--- src/rtl/refclk_div_buf_pkg.sv ---
// Shared types and encodings for the reference-clock divider buffer.
// Optional feature macro: REFCLK_DIV_BUF_CDC_EN (CEB synchronizer), used in refclk_div_chan.
package refclk_div_pkg;

  typedef enum logic [1:0] {
    IDLE  = 2'b00,
    RUN   = 2'b01,
    DRAIN = 2'b10
  } chan_state_e;

  localparam logic [1:0] MODE_DIV   = 2'b00;
  localparam logic [1:0] MODE_PULSE = 2'b01;
  localparam logic [1:0] MODE_OFF   = 2'b10;

  localparam int DIV_W_DEF = 4;

endpackage

--- src/rtl/refclk_div_buf_if.sv ---
// Channel bundle of the divider buffer: per-channel enables and ratios in, divided clocks and locks out.
interface refclk_div_buf_if #(
  parameter int N_CH  = 2,
  parameter int DIV_W = 4
);

  logic [N_CH-1:0]       CEB;
  logic [N_CH*DIV_W-1:0] DIV;
  logic [N_CH-1:0]       ODIV;
  logic [N_CH-1:0]       LOCK;

  modport master (output CEB, output DIV, input ODIV, input LOCK);
  modport slave  (input CEB, input DIV, output ODIV, output LOCK);

endinterface

--- src/rtl/refclk_div_chan.sv ---
// One divider channel: optional CEB synchronizer, IDLE/RUN/DRAIN FSM, period counter, registered outputs.
// Defining REFCLK_DIV_BUF_CDC_EN inserts a 2-flop synchronizer on ceb.
module refclk_div_chan
  import refclk_div_pkg::*;
#(
  parameter int         DIV_W = DIV_W_DEF,
  parameter logic [1:0] MODE  = MODE_DIV
) (
  input  logic             clk,
  input  logic             rst_n,
  input  logic             ceb,
  input  logic [DIV_W-1:0] div,
  output logic             odiv,
  output logic             lock
);

  logic             ceb_s;
  chan_state_e      state_r, state_nxt_s;
  logic [DIV_W-1:0] cnt_r, cnt_nxt_s;
  logic [DIV_W-1:0] div_q_r, div_q_nxt_s;
  logic [DIV_W-1:0] d_s, d_nxt_s;
  logic             boundary_s;
  logic             odiv_r, odiv_nxt_s;
  logic             lock_r, lock_nxt_s;

  // Ratios 0 and 1 cannot form a period, so the counter never runs below 2.
  function automatic logic [DIV_W-1:0] eff_ratio(input logic [DIV_W-1:0] v);
    return (v < DIV_W'(2)) ? DIV_W'(2) : v;
  endfunction

`ifdef REFCLK_DIV_BUF_CDC_EN
  logic [1:0] sync_r;

  // Two-flop synchronizer, resets to the disabled level.
  always_ff @(posedge clk or negedge rst_n) begin
    if (!rst_n) begin
      sync_r <= 2'b11;
    end else begin
      sync_r <= {sync_r[0], ceb};
    end
  end

  assign ceb_s = sync_r[1];
`else
  assign ceb_s = ceb;
`endif

  assign d_s        = eff_ratio(div_q_r);
  assign boundary_s = (state_r != IDLE) && (cnt_r == d_s - DIV_W'(1));

  // Next-state, counter, ratio latch and lock decisions.
  always_comb begin
    state_nxt_s = state_r;
    cnt_nxt_s   = cnt_r;
    div_q_nxt_s = div_q_r;
    lock_nxt_s  = lock_r;
    case (state_r)
      IDLE: begin
        if (!ceb_s && (div != '0)) begin
          state_nxt_s = RUN;
          div_q_nxt_s = div;
          cnt_nxt_s   = '0;
        end else begin
          state_nxt_s = IDLE;
          cnt_nxt_s   = '0;
          lock_nxt_s  = 1'b0;
        end
      end
      RUN, DRAIN: begin
        if (boundary_s) begin
          cnt_nxt_s   = '0;
          div_q_nxt_s = div;
          if ((div == '0) || ((state_r == DRAIN) && ceb_s)) begin
            state_nxt_s = IDLE;
            lock_nxt_s  = 1'b0;
          end else begin
            state_nxt_s = RUN;
            lock_nxt_s  = (div == div_q_r);
          end
        end else begin
          // Mid-period: only the RUN/DRAIN flavour follows the enable, the count is untouched.
          cnt_nxt_s = cnt_r + DIV_W'(1);
          if (ceb_s) begin
            state_nxt_s = DRAIN;
          end else begin
            state_nxt_s = RUN;
          end
        end
      end
      default: begin
        state_nxt_s = IDLE;
        cnt_nxt_s   = '0;
        div_q_nxt_s = '0;
        lock_nxt_s  = 1'b0;
      end
    endcase
  end

  // Output level is decoded from the next state so ODIV lines up with the counter it describes.
  always_comb begin
    d_nxt_s    = eff_ratio(div_q_nxt_s);
    odiv_nxt_s = 1'b0;
    if (state_nxt_s == IDLE) begin
      odiv_nxt_s = 1'b0;
    end else begin
      case (MODE)
        MODE_DIV:   odiv_nxt_s = (cnt_nxt_s < {1'b0, d_nxt_s[DIV_W-1:1]});
        MODE_PULSE: odiv_nxt_s = (cnt_nxt_s == d_nxt_s - DIV_W'(1));
        default:    odiv_nxt_s = 1'b0;
      endcase
    end
  end

  // Channel state and output registers.
  always_ff @(posedge clk or negedge rst_n) begin
    if (!rst_n) begin
      state_r <= IDLE;
      cnt_r   <= '0;
      div_q_r <= '0;
      odiv_r  <= 1'b0;
      lock_r  <= 1'b0;
    end else begin
      state_r <= state_nxt_s;
      cnt_r   <= cnt_nxt_s;
      div_q_r <= div_q_nxt_s;
      odiv_r  <= odiv_nxt_s;
      lock_r  <= lock_nxt_s;
    end
  end

  assign odiv = odiv_r;
  assign lock = lock_r;

endmodule

--- src/rtl/refclk_div_buf.sv ---
// Multi-channel reference clock divider/pulse generator; N_CH independent refclk_div_chan instances.
// Optional feature macro: REFCLK_DIV_BUF_CDC_EN (per-channel CEB synchronizer).
module refclk_div_buf
  import refclk_div_pkg::*;
#(
  parameter int         N_CH  = 2,
  parameter int         DIV_W = DIV_W_DEF,
  parameter logic [1:0] MODE  = MODE_DIV
) (
  input  logic             CLK,
  input  logic             RSTB,
  refclk_div_buf_if.slave  bus
);

  logic [1:0]      rst_sync_r;
  logic            rst_n_s;
  logic [N_CH-1:0] odiv_s;
  logic [N_CH-1:0] lock_s;

  // Reset asserts asynchronously and releases on the second CLK edge after RSTB rises.
  always_ff @(posedge CLK or negedge RSTB) begin
    if (!RSTB) begin
      rst_sync_r <= 2'b00;
    end else begin
      rst_sync_r <= {rst_sync_r[0], 1'b1};
    end
  end

  assign rst_n_s = rst_sync_r[1];

  for (genvar c = 0; c < N_CH; c++) begin : g_chan
    refclk_div_chan #(
      .DIV_W (DIV_W),
      .MODE  (MODE)
    ) u_chan (
      .clk   (CLK),
      .rst_n (rst_n_s),
      .ceb   (bus.CEB[c]),
      .div   (bus.DIV[c*DIV_W +: DIV_W]),
      .odiv  (odiv_s[c]),
      .lock  (lock_s[c])
    );
  end

  assign bus.ODIV = odiv_s;
  assign bus.LOCK = lock_s;

endmodule

--- src/flat_wrapper.sv ---
// flat-port wrapper written by rule: the top's interface ports become plain ports
module refclk_div_buf_flat import refclk_div_pkg::*;
#(
  parameter int         N_CH  = 2,
  parameter int         DIV_W = DIV_W_DEF,
  parameter logic [1:0] MODE  = MODE_DIV
)
  (CLK, RSTB, bus_CEB, bus_DIV, bus_ODIV, bus_LOCK);
  refclk_div_buf_if #(.N_CH(N_CH), .DIV_W(DIV_W)) bus_i ();
  input  logic CLK;
  input  logic RSTB;
  input wire logic [$bits(bus_i.CEB)-1:0] bus_CEB;
  input wire logic [$bits(bus_i.DIV)-1:0] bus_DIV;
  output wire logic [$bits(bus_i.ODIV)-1:0] bus_ODIV;
  output wire logic [$bits(bus_i.LOCK)-1:0] bus_LOCK;
  assign bus_i.CEB = bus_CEB;
  assign bus_i.DIV = bus_DIV;
  assign bus_ODIV = bus_i.ODIV;
  assign bus_LOCK = bus_i.LOCK;
  refclk_div_buf #(.N_CH(N_CH), .DIV_W(DIV_W), .MODE(MODE)) u_core (.CLK(CLK), .RSTB(RSTB), .bus(bus_i));
endmodule
--- config.mk ---
export PLATFORM = asap7
export DESIGN_NAME = refclk_div_buf_flat
export DESIGN_NICKNAME = d
export VERILOG_FILES = /design/src/rtl/refclk_div_buf_pkg.sv /design/src/rtl/refclk_div_buf_if.sv /design/src/rtl/refclk_div_chan.sv /design/src/rtl/refclk_div_buf.sv /design/src/flat_wrapper.sv
export SDC_FILE = /design/constraint.sdc
export NUM_CORES = 1
export LEC_CHECK = 0
export ABC_AREA = 1
export BUFFER_PORTS_ARGS = -buffer_cell BUFx4_ASAP7_75t_R
export CORE_AREA = 2.5 2.5 11.6 11.8
export CORNER = BC
export CTS_CLUSTER_SIZE = 14
export DETAILED_ROUTE_END_ITERATION = 12
export DIE_AREA = 0 0 14.1 14.3
export GPL_TIMING_DRIVEN = 0
export PLACE_DENSITY_LB_ADDON = 0.25
export SYNTH_ARGS = -nofsm -noshare
export SYNTH_HDL_FRONTEND = slang
export SYNTH_SLANG_ARGS = --single-unit
export TNS_END_PERCENT = 1
--- constraint.sdc ---
# times in ps, capacitances in fF
create_clock -name CLK -period 475 [get_ports CLK]
set_clock_uncertainty 15 [all_clocks]
set_input_delay 142.5 -clock CLK [delete_from_list [all_inputs] [get_ports CLK]]
set_output_delay 142.5 -clock CLK [all_outputs]
set_load 3 [all_outputs]
# Word level (Yosys, flattened, before mapping)
# Index checks and enable logic that the tools add are counted.
# op_classes
n_mux	34
mul	0
shift	0
n_div	0
bitwise_logic	0
add_sub_neg	4
n_reduce_logical	24
order_cmp	6
eq_ne	12
# op_table
cell	count
$mux 4	12
$eq 4x4->1	4
$lt 4x2->1 const B	4
$pmux 4 s2	2
$mux 1	12
$add 4x1->4 const B	2
$logic_not 2->1	4
$logic_not 4->1	2
$lt 4x3->1	2
$mux 2	4
$ne 2x2->1 const B	4
$pmux 2 s2	2
$reduce_bool 4->1	2
$sub 4x1->4 const B	2
$logic_and 1x1->1	6
$eq 2x1->1 const B	2
$eq 2x2->1 const B	2
$pmux 1 s2	2
$reduce_and 2->1	2
$reduce_bool 2->1	2
$reduce_or 2->1	2
$logic_not 1->1	2
$logic_or 1x1->1	2
# totals
output_inout_bits	4
input_bits	12
reg_bits	26
ramBits	0
latch_bits	0
romBits	0
n_memories	0
word_cells	91

# Logic depth before layout (Yosys ltp)
# depth
word_depth	11
mapped_depth	14
mapped_depth_nobuf	13

# By module
# A second synthesis with hierarchy kept.
# hier_totals
hier_cells	281
hier_area_um2	35.254
# by_module_without_submodules
module	seq_area_each_um2	area_per_inst_um2	n_inst	cells_per_inst
refclk_div_chan (u_core.g_chan[1].u_chan)	4.549	17.802	1	144
refclk_div_chan (u_core.g_chan[0].u_chan)	4.549	16.505	1	132
refclk_div_buf	0.758	0.948	1	5

# Worst setup path after synthesis
# No wires, ideal clock.
# synth_timing
kind	in2reg
startpoint	input port bus_DIV[7]
endpoint	register u_core.g_chan[1].u_chan.odiv_r
n_path_buf	0
setup_ps	14.9
path_slack_ps	173.8
arrival_ps	271.3
required_time_ps	445.1
path_stages	9
cell_sequence	OR4x1 AND2x2 NOR2x1 AO21x1 AND2x2 AOI21x1 AOI21x1 OAI21x1 NOR2x1
# synth_via
elab_chain_cells	8
word_cells_on_any_way	16
classes_between	2 x order compare; 9 x mux; 5 x reduce/logical
# synth_rtl
item	line_no	rtl
start: declaration	flat_wrapper.sv:13	input wire logic [$bits(bus_i.DIV)-1:0] bus_DIV;
$reduce_bool 4->1	refclk_div_chan.sv:59	if (!ceb_s && (div != '0)) begin
$logic_and 1x1->1	refclk_div_chan.sv:59	
$mux 4	refclk_div_chan.sv:59	
$pmux 4 s2	refclk_div_chan.sv:57	case (state_r)
$lt 4x2->1	refclk_div_chan.sv:28	return (v < DIV_W'(2)) ? DIV_W'(2) : v;
$mux 4	refclk_div_chan.sv:28	
$lt 4x3->1	refclk_div_chan.sv:107	MODE_DIV: odiv_nxt_s = (cnt_nxt_s < {1'b0, d_nxt_s[DIV_W-1:1]});
$mux 1 *	refclk_div_chan.sv:103	if (state_nxt_s == IDLE) begin
net u_core.g_chan[1].u_chan.odiv_nxt_s	refclk_div_chan.sv:23	logic odiv_r, odiv_nxt_s;
end signal: assignment	refclk_div_chan.sv:126	odiv_r <= odiv_nxt_s;
end: declaration	refclk_div_chan.sv:23	
# The timed path passes the listed nets; every way through them passes the cells marked *.
# A chain may end at the register's enable or synchronous reset.

# Worst setup path after layout
# Ends and elaborated chain as after synthesis.

==> results.py <==
metrics = {
    "run_status": {
        "status": "completed",
    },
    "timing": {
        "max_freq_mhz": 3440,
        "fin_ws_ps": 184,
        "slew_headroom_pct": 52.8,
        "rsz0062_at_grt": "false",
        "period_share_pct": 61.2,
        "setup_viol": 0,
        "period_needed_ps": 291,
        "drv_slew": 0,
        "finalSetupTns_ps": 0,
        "hold_violations": 0,
        "tightest_slew_ps": 151,
    },
    "place": {
        "place.gp.congestion": 0.556,
        "dpl_cell_area_um2": 36.3,
        "place_ws_ps": 145,
        "io_buffers": 15,
        "dpl.hpwl_um": 449,
        "place_inst": 360,
    },
    "finish": {
        "instances_no_fill": 364,
        "multi_input_area_um2": 18.5,
        "n_antenna_cell": 0,
        "area_growth_pct": 15.7,
        "stdcell_area_um2": 36.7,
        "num-fill-cells": 436,
        "register_area_um2": 9.86,
        "nets": 311,
        "drive_gt1_share_pct": 26.8,
    },
    "global_route": {
        "first_global_vias": 1934,
        "grt_pass1_wl_um": 898,
        "grt_usage_pct": 3.37,
        "grt_max_degree": 25,
        "gr-total-overflow": 0,
    },
    "yosys": {
        "synth_flop_cell": "DFFASRHQNx1",
        "ys_seq_elements": 26,
        "synth_seq_area_share_pct": 31.1,
        "ys_warn_count": 1,
        "ys_types": 35,
        "syn-cell-area_um2": 31.7,
        "synth.avg_cell_area_um2": 0.125,
        "synthArstFlopShare_pct": 100,
        "synthCells": 253,
    },
    "die": {
        "design.die.area_um2": 202,
        "core.rowCount": 33,
        "design.core.area_um2": 80.4,
        "fp.dieH_um": 14.3,
        "start_util_pct": 39.5,
        "ioPinCount": 16,
        "die_x_um": 14.1,
    },
    "cts": {
        "htree_levels": 1,
        "postCtsSetupRepairBufs": 0,
        "cts_resized": 0,
        "cts_tree": "built",
        "numCtsBuffers": 3,
        "cts.sinks": 26,
        "clk_pin_slew_ps": 34,
        "hold_buffers": 0,
        "clk_latency_ps": 38,
        "root_buffer": "BUFx2",
        "cts.path.max_buffers": 2,
    },
    "critical_path": {
        "worstSetupPathType": "input port to register",
        "crit_arrival_ps": 301,
        "worstSetupEndpointType": "register",
        "path_max_fanout": 7,
        "startpoint_type": "input port",
        "required_ps": 485,
        "ff2ff_setup_slack_ps": 198,
    },
    "power": {
        "vdd_drop_max_mv": 3.36,
        "total_leakage_power_nw": 18.6,
        "powerDensity_nw_per_um2": 20100,
        "total_power_mw": 0.737,
    },
    "routing": {
        "dr.pass1.iters": 4,
        "drtIter0Drc": 25,
        "finalWirelength_um": 555,
        "drcViolationCount": 0,
        "vias": 2069,
        "avgRoutedWirePerCell_um": 1.52,
        "viasPerCell": 5.68,
        "ant_nets": 0,
    },
    "min_path": {
        "min_path_type": "register to register",
    },
    "flow_run": {
        "cap_viol_max_count": 0,
    },
}
[metal layers]
layer | vias to the layer above | track usage, % | wire (µm)
M1 | 861 | - | -
M7 | - | 0 | 0
M4 | 11 | 1.09 | 26
M6 | 0 | 0 | 0
M5 | 0 | 0.861 | 13
M3 | 50 | 6.20 | 258
M2 | 1147 | 8.20 | 257
[worst max-delay path: stages]
cell and delay [ps]:
BUFx4 18, OR4x1 32, AND2x2 27, NOR2x1 9, AO21x1 12, AND2x2 15, AOI21x1 11, AOI21x1 13
OAI21x1 9, NOR2x1 9
[registers in the layout, summed over array words and instances (netlist names)]
| signal | count |
|---|---|
| u_core.g_chan.u_chan.cnt_r | 8 |
| u_core.g_chan.u_chan.div_q_r | 8 |
| u_core.g_chan.u_chan.state_r | 4 |
| u_core.g_chan.u_chan.lock | 2 |
| u_core.g_chan.u_chan.odiv | 2 |
| u_core.rst_sync_r | 2 |
[path summary, 6_finish.rpt]
kind | startpoint | end | cells after the start
min reg2reg | u_core.rst_sync_r[0] | u_core.rst_sync_r[1] | 1
max reg2reg | u_core.g_chan[0].u_chan.div_q_r[2] | u_core.g_chan[0].u_chan.odiv | 13
max | bus_DIV[7] | u_core.g_chan[1].u_chan.odiv | 10
min in group asynchronous | u_core.rst_sync_r[1] | u_core.g_chan[0].u_chan.cnt_r[1] | 1
max in group asynchronous | RSTB | u_core.rst_sync_r[0] | 1
min | u_core.rst_sync_r[0] | u_core.rst_sync_r[1] | 1
[power breakdown]
part | switching, mW | internal, mW
logic | 0.317 | 0.229
clock network | 0.0255 | 0.0182
registers | 0.0318 | 0.116
[through the flow]
step | util [%] | hold WS, ps
final | 45.7 | 16.9
after floorplan | - | 15.8
after CTS | 45.7 | 17.3
after global routing | 45.7 | 18.9
after detailed placement | 45.2 | 16.6
after global placement | 45.2 | 16.3
[cells in the mapped netlist (2+ instances only)]
cell,number,share of area (%)
AND2x2,15,4.1
AND2x4,2,0.92
AND3x1,3,0.83
AO21x1,14,3.9
AO22x1,2,0.83
AOI211x1,2,1.1
AOI21x1,24,8.8
BUFx2,5,1.1
BUFx6f,4,1.8
DFFASRHQNx1,26,31
INVx1,47,6.5
INVx2,3,0.55
NAND2x1,15,4.1
NAND2x2,2,0.92
NAND3x1,3,1.5
NOR2x1,27,7.4
NOR2x2,4,1.8
NOR3x1,3,1.5
OA21x2,6,1.9
OAI21x1,16,5.9
OR4x1,3,0.97
XNOR2x2,7,3.5
XOR2x2,8,4.0
[layout by cell type (no fill, tap or decap), types with 2 or more instances in the layout]
master	instances
INVx1	47
NOR2x1	27
TIEHIx1	27
DFFASRHQNx1	26
AOI21x1	24
OAI21x1	16
NAND2x1	15
AND2x2	15
BUFx4	15
AO21x1	14
XOR2x2	8
BUFx2	8
XNOR2x2	7
OA21x2	6
BUFx6f	4
NOR2x2	4
INVx2	3
OR4x1	3
AND3x1	3
NAND3x1	3
NOR3x1	3
NAND2x2	2
AOI211x1	2
AND2x4	2
AO22x1	2
[logic make-up (layout without fill, tap and decap cells)]
kind of cell    count (synthesis)  in the layout  share of synthesized area, %
compound gates                 67             67                          24.1
xor+xnor                       15             15                          7.59
buf+inv                        61             80                          10.5
flops                          26             26                          31.1
other cells                     1             27                         0.138
simple gates                   83             83                          26.6
[cell type report]
class / instances / share of cell area [%]
timing repair buffer: 15 / 4.17
sequential: 26 / 26.9
tie: 27 / 3.22
multi-input combinational: 165 / 50.3
clock buffer: 4 / 1.07
tap: 66 / 5.24
inverter: 52 / 6.52
buffer: 9 / 2.58
No activity file was read; power rests on OpenSTA's default activity.
